[src/rtl/qam_adc_rx_frontend.sv]
`default_nettype none
// ============================================================================
// qam_adc_rx_frontend : QAM16 ADC pair check, offset-binary to signed, signal detect
// Revision 1.0
// ============================================================================
module qam_adc_rx_frontend #(
    parameter int THRESH   = 1024,
    parameter int WIN_LEN  = 256,
    parameter int MIN_HITS = 64,
    parameter int ERR_MAX  = 8
) (
    input  logic        sys_clk,
    input  logic        Rst,
    input  logic        en,
    input  logic [13:0] adc_a,
    input  logic [13:0] adc_b,
    output logic [29:0] dout,
    output logic        dout_valid,
    output logic        locked,
    output logic        fault,
    output logic [15:0] err_cnt
);

    localparam int WIN_W = $clog2(WIN_LEN);
    localparam int HIT_W = $clog2(WIN_LEN + 1);
    localparam int ERR_W = $clog2(ERR_MAX + 1);

    localparam logic [13:0]      THRESH_U  = 14'(THRESH);
    localparam logic [WIN_W-1:0] WIN_LAST  = WIN_W'(WIN_LEN - 1);
    localparam logic [HIT_W-1:0] MIN_HITSU = HIT_W'(MIN_HITS);
    localparam logic [ERR_W-1:0] ERR_MAXU  = ERR_W'(ERR_MAX);

    localparam logic [1:0] ST_IDLE   = 2'd0;
    localparam logic [1:0] ST_SEARCH = 2'd1;
    localparam logic [1:0] ST_LOCKED = 2'd2;
    localparam logic [1:0] ST_FAULT  = 2'd3;

    logic [13:0]      a1, b1;
    logic             v1, v2;
    logic             ok2;
    logic [13:0]      s2;
    logic [1:0]       state;
    logic [WIN_W-1:0] win_cnt;
    logic [HIT_W-1:0] hit_cnt;
    logic [ERR_W-1:0] consec_err;

    logic [13:0]      mag;
    logic             hit;
    logic             bad;
    logic             win_end;
    logic [HIT_W-1:0] hits_total;
    logic [ERR_W-1:0] consec_inc;

    // Negating -8192 wraps back to 14'h2000, which read unsigned is exactly 8192.
    assign mag        = s2[13] ? (~s2 + 14'd1) : s2;
    assign hit        = ok2 && (mag >= THRESH_U);
    assign bad        = v2 && !ok2;
    assign win_end    = (win_cnt == WIN_LAST);
    assign hits_total = hit_cnt + HIT_W'(hit);
    assign consec_inc = consec_err + ERR_W'(1);

    assign locked = (state == ST_LOCKED);
    assign fault  = (state == ST_FAULT);

    always_ff @(posedge sys_clk or negedge Rst) begin
        if (!Rst) begin
            a1         <= '0;
            b1         <= '0;
            v1         <= 1'b0;
            v2         <= 1'b0;
            ok2        <= 1'b0;
            s2         <= '0;
            dout       <= '0;
            dout_valid <= 1'b0;
            err_cnt    <= '0;
            state      <= ST_IDLE;
            win_cnt    <= '0;
            hit_cnt    <= '0;
            consec_err <= '0;
        end else begin
            a1  <= adc_a;
            b1  <= adc_b;
            v1  <= 1'b1;
            v2  <= v1;
            ok2 <= v1 && (b1 == ~a1);
            s2  <= {~a1[13], a1[12:0]};

            dout       <= ok2 ? {{9{s2[13]}}, s2, 7'b0} : 30'd0;
            dout_valid <= ok2 & en;

            if (bad && (err_cnt != 16'hFFFF)) begin
                err_cnt <= err_cnt + 16'd1;
            end

            if (!en) begin
                state      <= ST_IDLE;
                win_cnt    <= '0;
                hit_cnt    <= '0;
                consec_err <= '0;
            end else begin
                case (state)
                    ST_IDLE: state <= ST_SEARCH;
                    ST_SEARCH, ST_LOCKED: begin
                        if (v2) begin
                            // A fault outranks any window decision on the same sample.
                            if (!ok2 && (consec_inc >= ERR_MAXU)) begin
                                state      <= ST_FAULT;
                                win_cnt    <= '0;
                                hit_cnt    <= '0;
                                consec_err <= '0;
                            end else begin
                                consec_err <= ok2 ? '0 : consec_inc;
                                if (win_end) begin
                                    win_cnt <= '0;
                                    hit_cnt <= '0;
                                    if ((state == ST_SEARCH) && (hits_total >= MIN_HITSU)) begin
                                        state <= ST_LOCKED;
                                    end else if ((state == ST_LOCKED) && (hits_total < MIN_HITSU)) begin
                                        state <= ST_SEARCH;
                                    end
                                end else begin
                                    win_cnt <= win_cnt + WIN_W'(1);
                                    hit_cnt <= hits_total;
                                end
                            end
                        end
                    end
                    default: state <= state;
                endcase
            end
        end
    end

endmodule
`default_nettype wire

[config.mk]
export PLATFORM = asap7
export DESIGN_NAME = qam_adc_rx_frontend
export DESIGN_NICKNAME = d
export VERILOG_FILES = /design/src/rtl/qam_adc_rx_frontend.sv
export SDC_FILE = /design/constraint.sdc
export NUM_CORES = 1
export LEC_CHECK = 0
export BUFFER_PORTS_ARGS = -buffer_cell BUFx2_ASAP7_75t_R
export CAP_MARGIN = 20
export CORE_MARGIN = 0.5
export CORE_UTILIZATION = 33
export CORNER = BC
export CTS_BUF_LIST = BUFx2_ASAP7_75t_R
export DETAILED_ROUTE_END_ITERATION = 7
export GPL_TIMING_DRIVEN = 0
export MAX_ROUTING_LAYER = M5
export SLEW_MARGIN = 20
export SYNTH_ARGS = -nofsm -noshare
export SYNTH_HDL_FRONTEND = slang
export SYNTH_SLANG_ARGS = --single-unit
[constraint.sdc]
# times in ps, capacitances in fF
create_clock -name sys_clk -period 290 [get_ports sys_clk]
set_input_delay 29 -clock sys_clk [delete_from_list [all_inputs] [get_ports sys_clk]]
set_output_delay 29 -clock sys_clk [all_outputs]
set_load 5 [all_outputs]
After elaboration in Yosys (flattened, before gate mapping)

Index checks and enable logic that the tools add are counted.

Add/sub/neg operators: 5
Multiply operators: 0
Div/mod/pow operators: 0
Order comparisons: 4
Equality and inequality tests: 12
Shift operators: 0
Mux-type cells: 24
Bitwise gates (word level): 4
Reduce and logical (&&, ||, !) cells: 12

Operators by type and width:

| cell                                                                 | number |
|---|---|
| two-way mux 9 bit                                                    | 5 |
| two-way mux 8 bit                                                    | 5 |
| two-way mux 30 bit                                                   | 1 |
| inverter 14 bit                                                      | 2 |
| two-way mux 4 bit                                                    | 5 |
| adder 16 x 1 -> 16 bit (second input constant)                       | 1 |
| != test 16 bit (second input constant)                               | 1 |
| adder 14 x 1 -> 14 bit (second input constant)                       | 1 |
| == test 14 bit                                                       | 1 |
| greater-or-equal comparator 14 x 11 -> 1 bit (second input constant) | 1 |
| two-way mux 14 bit                                                   | 1 |
| two-way mux 2 bit                                                    | 6 |
| adder 9 x 1 -> 9 bit                                                 | 1 |
| greater-or-equal comparator 9 x 7 -> 1 bit (second input constant)   | 1 |
| < comparator 9 x 7 -> 1 bit (second input constant)                  | 1 |
| adder 8 x 1 -> 8 bit (second input constant)                         | 1 |
| == test 8 bit (second input constant)                                | 1 |
| logical AND 1 bit                                                    | 7 |
| != test 5 bit (second input constant)                                | 1 |
| adder 4 x 1 -> 4 bit (second input constant)                         | 1 |
| == test 2 bit (second input constant)                                | 2 |
| greater-or-equal comparator 4 bit (second input constant)            | 1 |
| != test 2 x 1 -> 1 bit (second input constant)                       | 2 |
| != test 4 bit (second input constant)                                | 1 |
| other kinds (11)                                                     | 11 |

Flip-flop bits (word level): 115
Latch bits: 0
Bits in writable memories: 0
Memory bits (read-only): 0
Input bits: 31
Memories: 0

Longest topological paths before layout

Gate-level depths: netlist (run 1).

Word-level depth: 15
Gate-level depth with buffers: 7
Gate-level depth less buffers: 6

Worst setup path before layout (run 1)

No wires, ideal clock.

Path kind: reg-to-reg
Start: register win_cnt[0]
End: register state[1]
Library setup time: 14.6 ps
Arrival: 205.7 ps
Required time: 275.4 ps
Setup slack: 69.7 ps
Stages on the path, launching flop included: 7
Path buffers: 0
Cell sequence: DFFASRHQNx1 -> OR4x1 -> OR4x2 -> OA21x2 -> OR4x1 -> AOI22x1 -> OR2x2

Cells in the longest elaborated chain, start to end: 3

RTL lines:

| item                          | line | text |
|---|---|---|
| start, declared               | 43   | `logic [WIN_W-1:0] win_cnt;` |
| start signal, assigned        | 122  | `win_cnt <= win_cnt + WIN_W'(1);` |
| == test 8 bit                 | 58   | `assign win_end = (win_cnt == WIN_LAST);` |
| != test 4 bit (no line)       | --   |  |
| AND reduction 4 bit (no line) | --   |  |
| end signal, assigned          | 128  | `default: state <= state;` |
| end, declared                 | 42   | `logic [1:0] state;` |

No other way between the ends.
A chain may end at the register's enable or synchronous reset.

Worst setup path after layout (run 1)

Same ends and word-level chain as after synthesis.

==> impl_results.md, run 1 <==
* Vias at about 3900
* Top delay family on crit path: simple AND/OR/NAND/NOR gates
* Iteration count of the initial detailed-routing pass at 4
* Number of global-route vias before repair at between 3000 and 4000
* Die width at around 15 µm
* Clock share of power at around 23%
* Sink Count at 98
* Cts-stage hold buffer count at between 80 and 90
* Register area share after synthesis at about three fifths
* Share of total power in sequential cells at between 40% and 50%
* Final worst path period need at approximately 240 ps
* Critical Path Max Stage Delay at approximately 60 ps
* Syn avg cell area at between 0.15 and 0.2 µm²
* Nets@finish at 659
* Critical-path maximum fanout at 6
* Leakage power at between 30 and 40 nW
* Violation count after the first detailed-routing iteration at 73
* Fmax at 4.20 GHz
* WP buf/inv at 0
* RSZ-0062 raised after global routing: no
* Worst path slowest cell: DFFASRHQNx1
* Clock tree buffer depth at 2
* Die area at 213 µm²
* Die height at ~15 µm
* Worst Setup End Kind: flip-flop
* # DRC at 0
* Global-route wire length before repair at between 1500 and 2000 µm
* CP Class: flip-flop to flip-flop
* Max-Cap Viols at 0
* Critical Path Most Common Cell: OR4x1
* Seq cells post-synth at 98
* Internal power at 0.651 mW
* Clk slew on worst S/H paths at ~35 ps
* Layout Cells excl Fill at approximately 730
* Worst-Margin Slew at slightly below 60 ps
* CTS buffer count at 9
* Post-Syn Instances at ~350
* Netlist cell types at 33
* Most common cell after layout, fill and taps aside: BUFx2
* Fin. Hold Viols at 0
* Critical path launch point type: flip-flop
* H-tree Lvls at 3
* Multi-input gate area at between 15 and 20 µm²
* Most frequent cells in the layout: BUFx2 (188), TIEHIx1 (99), DFFASRHQNx1 (98)
* R2r setup slk at ~52 ps
* Sw Pwr at roughly 0.41 mW
* Drt wl/cell at approximately 1.4 µm
* Number of post-CTS setup repair buffers at 0
* Post-route ant nets at 0
* N_diodes at 0
* TNS Setup at 0 ps
* Most used DFF post-synth: DFFASRHQNx1
* CTS Root Buffer Type: BUFx2
* Sw Ratio at 38.5%
* Reg2reg path depth at 6
* PwrDens at between 10000 and 15000 nW/µm²
* Largest net degree at the start of global routing at 53
* Post-cts sizing count at 0
* Fin Clk Skew at between 5 and 6 ps
* Worst-Skew Late Latency at 52 ps
* Slew Limit Fails at 0
* Setup crit start: win_cnt[0]
* Slew headroom at ~80%
* Final GP Congestion at roughly 0.55
* Core Rows at 50
* Fillers at around 870
* CTS tree: done
* Share of flip-flops with an asynchronous set or reset at 100%
* Final period util at between 80% and 90%
* Vias/cell at around 5.4
* YS warnings at 1
* Initial core utilization at around a third
* Placed Cells at 630
* Worst hold path class: input port to asynchronous set/reset pin
* Ports at 80
* Final setup vio count at 0
* P&R area growth vs syn at 35.1%
* Area occupied by registers at 37.1 µm²
* Global route overflow at 0
* CORE AREA at ~180 µm²
* Global router's overall resource usage at approximately 8.3%
* I/O Buffers at 72
* Synthesized cell area at a little over 60 µm²
* Share of cells above drive strength 1 at 41.3%
* Worst reg2reg path endpoint: state[1]
* VDD IR-drop max at between 2 and 3 mV
* FF-to-FF Start: win_cnt[0]
* Crit path required time at between 300 and 400 ps
* Status: complete, no violations
* Logic pwr share at between 30% and 40%
* Dpl hpwl at a little over 700 µm
* WP data arrival at roughly 280 ps
* Cell breakdown of the critical path: OR4x1 > OR4x2 > OA21x2 > OR4x1 > AOI22x1 > OR2x2
* Routed Wire Length at between 1000 and 1500 µm
[how the worst max path moves through the flow]
stage	endpoint	cells after the start	slack (ps)
floorplan	state[1]	6	70
global placement	state[1]	6	61
detailed placement	state[1]	6	60
CTS	state[1]	6	53
global route	state[1]	6	50
finish	state[1]	6	52
[power groups by stage]
stage          Clock [mW]  Combinational [mW]  Sequential [mW]
2_1_floorplan           0               0.237            0.498
3_3_place_gp            0               0.289            0.504
3_5_place_dp            0               0.296            0.505
4_1_cts             0.251               0.322            0.493
5_1_grt             0.267               0.337            0.497
6_report            0.243               0.322            0.493
[area by class of cell]
cell class	count	area share, %
flip-flops and latches	98	45.1
well taps	100	3.54
tie cells	106	5.63
plain buffers	22	2.04
clock inverters	6	1.26
clock buffers	9	0.796
repair buffers	161	14.9
multi-input cells	173	23.8
inverters	57	3.03
[cell usage after synthesis (all sizes together), types with 7 or more instances]
master     instances  area share, %
DFFASRHQN         98             61
INV               57            4.1
NOR2              23            3.3
BUF               22            2.7
XNOR2             15            3.9
AND2              14            2.0
OR3               14            2.0
OAI21             12            2.3
NAND2             11            1.6
OR2                9            1.3
XOR2               9            2.4
AND3               8            1.1
OR4                7            1.2
[per-stage QoR]
step / instance area [µm²] / util, % / power [mW] / setup WS (ps) / hold slack [ps]
after floorplan: 65.5 / - / 0.734 / 69.7 / 12.1
after global placement: 73.7 / 40.3 / 0.794 / 61.4 / 30.0
after detailed placement: 74.4 / 40.6 / 0.801 / 59.8 / 30.1
after CTS: 82.4 / 45.0 / 1.07 / 52.6 / 4.17
after global routing: 82.4 / 45.0 / 1.10 / 49.7 / 0.987
final: 82.4 / 45.0 / 1.06 / 51.9 / 7.25
[worst register-to-register path: stages, from the launching register on]
cell	delay, ps
DFFASRHQNx1	60
OR4x1	41
OR4x2	39
OA21x2	27
OR4x1	31
AOI22x1	11
OR2x2	17
[registers in the layout, indices dropped and copies added (netlist names)]
name and flops:
v2 1, b1 14, state 2, ok2 1
dout 14, hit_cnt 9, v1 1, a1 14
err_cnt 16, dout_valid 1, s2 14, consec_err 3
win_cnt 8
[cells by family after synthesis]
kind of cell / share of synthesized area [%]
AO/OA/AOI/OAI: 9.28
XOR/XNOR: 6.31
buffers and inverters: 6.84
flip-flops: 60.9
other: 0.143
AND/OR/NAND/NOR: 16.5
[layer usage]
metal | vias up | GRT usage (%) | routed length (µm)
M1 | 1560 | - | -
M2 | 2181 | 13.4 | 382
M3 | 131 | 13.3 | 552
M4 | 62 | 1.57 | 38
M5 | 0 | 2.98 | 51
M6 | 0 | - | 0
M7 | - | - | 0
Note: power is estimated with default switching activity, not from simulation.
==> inputs of run 2 (changes only) <==
==> constraint.sdc (replaced) <==
# times in ps, capacitances in fF
create_clock -name sys_clk -period 240 [get_ports sys_clk]
set_input_delay 24 -clock sys_clk [delete_from_list [all_inputs] [get_ports sys_clk]]
set_output_delay 24 -clock sys_clk [all_outputs]
set_load 5 [all_outputs]
==> run 2 against run 1 <==
  * Non-clock buffer count grew 30
  * Sequential power grew 20%
  * Count of clock-buffer cells in the layout is the same
  * Combinational power grew 27%
  * Die area is the same
  * Fmax grew 3.2%
  * Register-to-register slack lost 43 ps
  * Final cell count grew 4.1%
  * Power grew 23%
  * Final area grew 2.7%
  * Flip-flop and latch count is the same
  * Critical path type unchanged
  * Critical endpoint unchanged
==> impl_results.md, run 2 (same netlist as run 1, synthesis figures left out) <==
* Status: complete, no violations (unchanged)
* Vias at 4107 (was 3934)
* Largest net degree at the start of global routing at 53 (unchanged)
* Vias/cell at 5.39 (was 5.37)
* Ports at 80 (unchanged)
* Clk slew on worst S/H paths at 35 ps (about the same)
* R2r setup slk at 9 ps (was 52 ps)
* Internal power at 0.798 mW (was 0.651 mW)
* CP Class: flip-flop to flip-flop (unchanged)
* Number of global-route vias before repair at 3995 (was 3923)
* Critical path launch point type: flip-flop (unchanged)
* CTS buffer count at 9 (unchanged)
* Global-route wire length before repair at 1790 µm (was 1750 µm)
* Largest register by flop count: err_cnt (unchanged)
* Fmax at 4.33 GHz (was 4.20 GHz)
* RSZ-0062 raised after global routing: no (unchanged)
* Setup crit start: win_cnt[1] (was win_cnt[0])
* Global route overflow at 0 (unchanged)
* Most frequent cells in the layout: BUFx2 (217), TIEHIx1 (99), DFFASRHQNx1 (98) (was BUFx2 (188), TIEHIx1 (99), DFFASRHQNx1 (98))
* Clock tree buffer depth at 2 (unchanged)
* CORE AREA at 183 µm² (unchanged)
* Most common cell after layout, fill and taps aside: BUFx2 (unchanged)
* CTS Root Buffer Type: BUFx2 (unchanged)
* Final worst path period need at 231 ps (was 238 ps)
* H-tree Lvls at 3 (unchanged)
* Placed Cells at 630 (unchanged)
* Dpl hpwl at 722 µm (unchanged)
* Sw Pwr at 0.500 mW (was 0.407 mW)
* Fin. Hold Viols at 0 (unchanged)
* CTS tree: done (unchanged)
* TNS Setup at 0 ps (unchanged)
* Largest register FFs at 16 (unchanged)
* N_diodes at 0 (unchanged)
* Final Hold Slack at 5.08 ps (was 7.25 ps)
* Fin Clk Skew at 6.06 ps (was 5.45 ps)
* Post-route ant nets at 0 (unchanged)
* CP endpoint: state[1] (unchanged)
* Logic pwr share at 31.5% (was 30.4%)
* Drt wl/cell at 1.42 µm (was 1.40 µm)
* Initial core utilization at 33.3% (unchanged)
* Max-Cap Viols at 0 (unchanged)
* Sw Ratio at 38.5% (about the same)
* Reg2reg path depth at 6 (unchanged)
* Share of total power in sequential cells at 45.6% (was 46.6%)
* Global router's overall resource usage at 8.53% (was 8.29%)
* Die width at 14.6 µm (unchanged)
* Routed Wire Length at 1080 µm (was 1020 µm)
* Crit path required time at 278 ps (was 328 ps)
* # DRC at 0 (unchanged)
* P&R area growth vs syn at 38.7% (was 35.1%)
* Leakage power at 37.1 nW (was 35.7 nW)
* Critical-path maximum fanout at 6 (unchanged)
* Worst reg2reg path endpoint: state[1] (unchanged)
* Final period util at 96.1% (was 82.1%)
* Sink Count at 98 (unchanged)
* Violation count after the first detailed-routing iteration at 117 (was 73)
* Slew headroom at 83.1% (was 81.7%)
* Multi-input gate area at 19.6 µm² (unchanged)
* Die height at 14.6 µm (unchanged)
* Worst-Margin Slew at 54.0 ps (was 58.4 ps)
* VDD IR-drop max at 3.52 mV (was 2.87 mV)
* PwrDens at 15300 nW/µm² (was 12800 nW/µm²)
* Worst Setup End Kind: flip-flop (unchanged)
* Nets@finish at 689 (was 659)
* Final GP Congestion at 0.549 (unchanged)
* Layout Cells excl Fill at 762 (was 732)
* Final setup vio count at 0 (unchanged)
* I/O Buffers at 72 (unchanged)
* Share of cells above drive strength 1 at 44.0% (was 41.3%)
* Worst hold path class: input port to flip-flop (was input port to asynchronous set/reset pin)
* Clock share of power at 22.9% (was 23.0%)
* Slew Limit Fails at 0 (unchanged)
* FF-to-FF Start: win_cnt[1] (was win_cnt[0])
* Worst-Skew Late Latency at 53 ps (was 52 ps)
* Iteration count of the initial detailed-routing pass at 2 (was 4)
* Core Rows at 50 (unchanged)
* Post-cts sizing count at 0 (unchanged)
* WP data arrival at 269 ps (was 276 ps)
* Area occupied by registers at 37.1 µm² (unchanged)
* Die area at 213 µm² (unchanged)
* Fillers at 859 (was 871)
-- run 2: changes by cell type in the layout (fill, tap and decap cells not counted), sizes merged --
cell	change
BUF	+30
-- run 2: worst min-delay path by stage --
stage / endpoint / startpoint / slack [ps] / depth (start not counted)
floorplan: a1[0] / Rst / 7 / 0
global placement: a1[5] / adc_a[5] / 25 / 1
detailed placement: b1[2] / adc_b[2] / 25 / 1
CTS: a1[3] / adc_a[3] / 0.02 / 4
global route: win_cnt[6] / en / 1 / 4
finish: win_cnt[6] / en / 5 / 4
-- run 2: area by class of cell --
| cell class | count | share of cell area [%] |
|---|---|---|
| clock inverters | 6 | 1.22 |
| tie cells | 106 | 5.48 |
| inverters | 57 | 2.95 |
| multi-input cells | 173 | 23.1 |
| well taps | 100 | 3.45 |
| plain buffers | 22 | 1.98 |
| clock buffers | 9 | 0.776 |
| repair buffers | 191 | 17.1 |
| flip-flops and latches | 98 | 43.9 |
-- run 2: per-layer routing --
layer	global-route usage (%)	routed length (µm)	vias up	share of wire, %
M4	1.61	41	60	3.8
M3	13.9	590	151	55
M7	-	0	-	0
M5	3.04	51	0	4.7
M2	13.5	399	2276	37
M6	-	0	0	0
M1	-	-	1620	-
-- run 2: worst max-delay path, cell delays in order (launching register included) --
cell and delay (ps):
DFFASRHQNx1 55, OR4x1 39, OR4x2 39, OA21x2 27, OR4x1 30, AOI22x1 11, OR2x2 17
-- run 2: what timing repair did --
item	4_1_cts	5_1_grt
setup buffers	0	1
endpoints found under the setup margin	0	1
hold buffers	104	12
endpoints found under the hold margin	94	15
-- run 2: power by group through the flow --
stage               Clock, mW  Sequential (mW)  Combinational, mW
finish                  0.297            0.591              0.409
global route            0.323            0.597              0.428
CTS                     0.304            0.596              0.395
detailed placement          0            0.610              0.358
global placement            0            0.609              0.349
floorplan                   0            0.601              0.286
-- run 2: stage by stage --
stage / utilization [%] / power (mW) / worst slack (ps) / instance area, µm²
2_1_floorplan: - / 0.887 / 19.7 / 65.5
3_3_place_gp: 40.3 / 0.959 / 11.4 / 73.7
3_5_place_dp: 40.6 / 0.967 / 9.79 / 74.4
4_1_cts: 45.7 / 1.29 / 2.63 / 83.6
5_1_grt: 46.2 / 1.35 / 6.38 / 84.6
6_report: 46.2 / 1.30 / 9.26 / 84.6
==> inputs of run 3 (changes only) <==
--- a/config.mk
+++ b/config.mk
@@ -8,12 +8,13 @@
 export BUFFER_PORTS_ARGS = -buffer_cell BUFx2_ASAP7_75t_R
 export CAP_MARGIN = 20
 export CORE_MARGIN = 0.5
-export CORE_UTILIZATION = 33
+export CORE_UTILIZATION = 58
 export CORNER = BC
 export CTS_BUF_LIST = BUFx2_ASAP7_75t_R
 export DETAILED_ROUTE_END_ITERATION = 7
 export GPL_TIMING_DRIVEN = 0
 export MAX_ROUTING_LAYER = M5
+export PLACE_DENSITY = 0.83
 export SLEW_MARGIN = 20
 export SYNTH_ARGS = -nofsm -noshare
 export SYNTH_HDL_FRONTEND = slang
==> run 3 against run 2 <==
  * Clock skew up 2.8 ps
  * Clock power rose by 9.1%
  * Non-clock buffer count fell by 3
  * Highest routed layer unchanged
  * Die area fell by 41%
==> impl_results.md, run 3 (same netlist as run 1, synthesis figures left out) <==
* N_diodes at 0 (unchanged)
* Worst-Margin Slew at 101 ps (was 54.0 ps)
* WL M3 at 887 µm (was 590 µm)
* Util after Layout at 82.3% (was 46.2%)
* Iteration count of the initial detailed-routing pass at 4 (was 2)
* Violation count after the first detailed-routing iteration at 123 (was 117)
* Crit path required time at 280 ps (was 278 ps)
* Internal power at 0.806 mW (was 0.798 mW)
* Largest register by flop count: err_cnt (unchanged)
* Layout Cells excl Fill at 734 (was 762)
* Final GP Congestion at 0.567 (was 0.549)
* Placed Area at 73.6 µm² (was 74.4 µm²)
* Status: complete, no violations (unchanged)
* Number of global-route vias before repair at 4107 (was 3995)
* Finished Cell Area at 83.9 µm² (was 84.6 µm²)
* H-tree Lvls at 3 (unchanged)
* Slew headroom at 68.5% (was 83.1%)
* Sink Count at 98 (unchanged)
* Dpl hpwl at 730 µm (was 722 µm)
* I/O Buffers at 72 (unchanged)
* Global route overflow at 0 (unchanged)
* Vias/cell at 6.57 (was 5.39)
* Fin Clk Skew at 8.87 ps (was 6.06 ps)
* CP Class: flip-flop to flip-flop (unchanged)
* Pwr Total at 1.36 mW (was 1.30 mW)
* Worst Setup End Kind: flip-flop (unchanged)
* Global router's overall resource usage at 17.5% (was 8.53%)
* Critical path launch point type: flip-flop (unchanged)
* Clk slew on worst S/H paths at 44 ps (was 35 ps)
* P&R area growth vs syn at 37.6% (was 38.7%)
* Logic pwr share at 31.7% (was 31.5%)
* Final worst path period need at 236 ps (was 231 ps)
* Initial core utilization at 59.8% (was 33.3%)
* Largest net degree at the start of global routing at 40 (was 53)
* Fmax at 4.25 GHz (was 4.33 GHz)
* Worst hold path class: input port to flip-flop (unchanged)
* TNS Setup at 0 ps (unchanged)
* CORE AREA at 102 µm² (was 183 µm²)
* Slew Limit Fails at 0 (unchanged)
* # DRC at 0 (unchanged)
* Multi-input gate area at 19.6 µm² (unchanged)
* M2 WL at 435 µm (was 399 µm)
* Placed Cells at 604 (was 630)
* Die height at 11.3 µm (was 14.6 µm)
* VDD IR-drop max at 9.47 mV (was 3.52 mV)
* Die width at 11.3 µm (was 14.6 µm)
* Most common cell after layout, fill and taps aside: BUFx2 (unchanged)
* Routed Wire Length at 1580 µm (was 1080 µm)
* CTS buffer count at 9 (unchanged)
* Max-Cap Viols at 0 (unchanged)
* Clock tree buffer depth at 2 (unchanged)
* Share of total power in sequential cells at 44.5% (was 45.6%)
* Area occupied by registers at 37.1 µm² (unchanged)
* Largest register FFs at 16 (unchanged)
* Worst-Skew Late Latency at 55 ps (was 53 ps)
* Final period util at 98.1% (was 96.1%)
* CTS Root Buffer Type: BUFx2 (unchanged)
* Post-route ant nets at 0 (unchanged)
* Final setup vio count at 0 (unchanged)
* Ports at 80 (unchanged)
* Core Rows at 37 (was 50)
* PwrDens at 16200 nW/µm² (was 15300 nW/µm²)
* Leakage power at 37.0 nW (was 37.1 nW)
* Sw Pwr at 0.554 mW (was 0.500 mW)
* Global-route wire length before repair at 2090 µm (was 1790 µm)
* Fillers at 308 (was 859)
* Nets@finish at 686 (was 689)
* Drt wl/cell at 2.15 µm (was 1.42 µm)
* CTS tree: done (unchanged)
* Most frequent cells in the layout: BUFx2 (213), TIEHIx1 (99), DFFASRHQNx1 (98) (was BUFx2 (217), TIEHIx1 (99), DFFASRHQNx1 (98))
* Vias at 4823 (was 4107)
* Sw Ratio at 40.8% (was 38.5%)
* Share of cells above drive strength 1 at 43.8% (was 44.0%)
* WP data arrival at 275 ps (was 269 ps)
* RSZ-0062 raised after global routing: no (unchanged)
* Clock share of power at 23.8% (was 22.9%)
* Fin. Hold Viols at 0 (unchanged)
* Routed wl M4 at 194 µm (was 41 µm)
* Die area at 127 µm² (was 213 µm²)
* Critical-path maximum fanout at 6 (unchanged)
## run 3: cell types whose count changed in the layout (fill, tap and decap cells not counted)
cell	before	now
BUFx2	217	213
BUFx3	2	3
INVx2	0	1
CKINVDCx5p33	1	2
INVx4	1	0
## run 3: metal layers
| metal | global-route usage (%) | part of all wire (%) | vias up |
|---|---|---|---|
| M6 | - | 0 | 0 |
| M3 | 30.5 | 56 | 545 |
| M2 | 29.0 | 28 | 2582 |
| M1 | - | - | 1615 |
| M7 | - | 0 | - |
| M4 | 2.62 | 12 | 81 |
| M5 | 3.24 | 4.0 | 0 |
## run 3: timing repair
action / in CTS / in global routing
hold buffers: 87 / 25
hold endpoints to repair: 56 / 35
setup endpoints to repair: 0 / 2
setup buffers: 0 / 2
resized for setup: 0 / 0
## run 3: per-stage QoR
| step | hold slack [ps] | setup WS [ps] |
|---|---|---|
| 2_1_floorplan | 7.10 | 19.7 |
| 6_report | 1.87 | 4.45 |
| 3_5_place_dp | 25.1 | 9.13 |
| 4_1_cts | 0.809 | 1.29 |
| 3_3_place_gp | 25.0 | 12.0 |
| 5_1_grt | -0.561 | 2.63 |
## run 3: area by class of cell
type	count	area share, %
Clock inverter	7	1.58
Inverter	57	2.97
Sequential cell	98	44.3
Clock buffer	9	0.782
Multi-Input combinational cell	173	23.3
Timing Repair Buffer	188	17.0
Tap cell	74	2.57
Buffer	22	2.00
Tie cell	106	5.52
## run 3: path summary, 6_finish.rpt
check | startpoint | end | slack [ps] | depth (start not counted)
max in group asynchronous | Rst | s2[5] | 173 | 5
setup reg to reg | win_cnt[1] | state[1] | 4 | 6
hold / removal | adc_a[1] | a1[1] | 2 | 4
hold reg to reg | a1[1] | s2[1] | 38 | 1
setup / recovery | win_cnt[1] | state[1] | 4 | 6
min in group asynchronous | Rst | s2[9] | 10 | 5
## run 3: worst max-delay path: stages (launching register included)
cell and delay (ps):
DFFASRHQNx1 55, OR4x1 40, OR4x2 39, OA21x2 27, OR4x1 31, AOI22x1 12, OR2x2 17
## run 3: power by group through the flow
stage / clock network (mW) / registers, mW / logic, mW
after floorplan: 0 / 0.601 / 0.286
after global placement: 0 / 0.609 / 0.346
after detailed placement: 0 / 0.611 / 0.357
after CTS: 0.308 / 0.597 / 0.388
after global routing: 0.335 / 0.606 / 0.442
final: 0.324 / 0.606 / 0.431
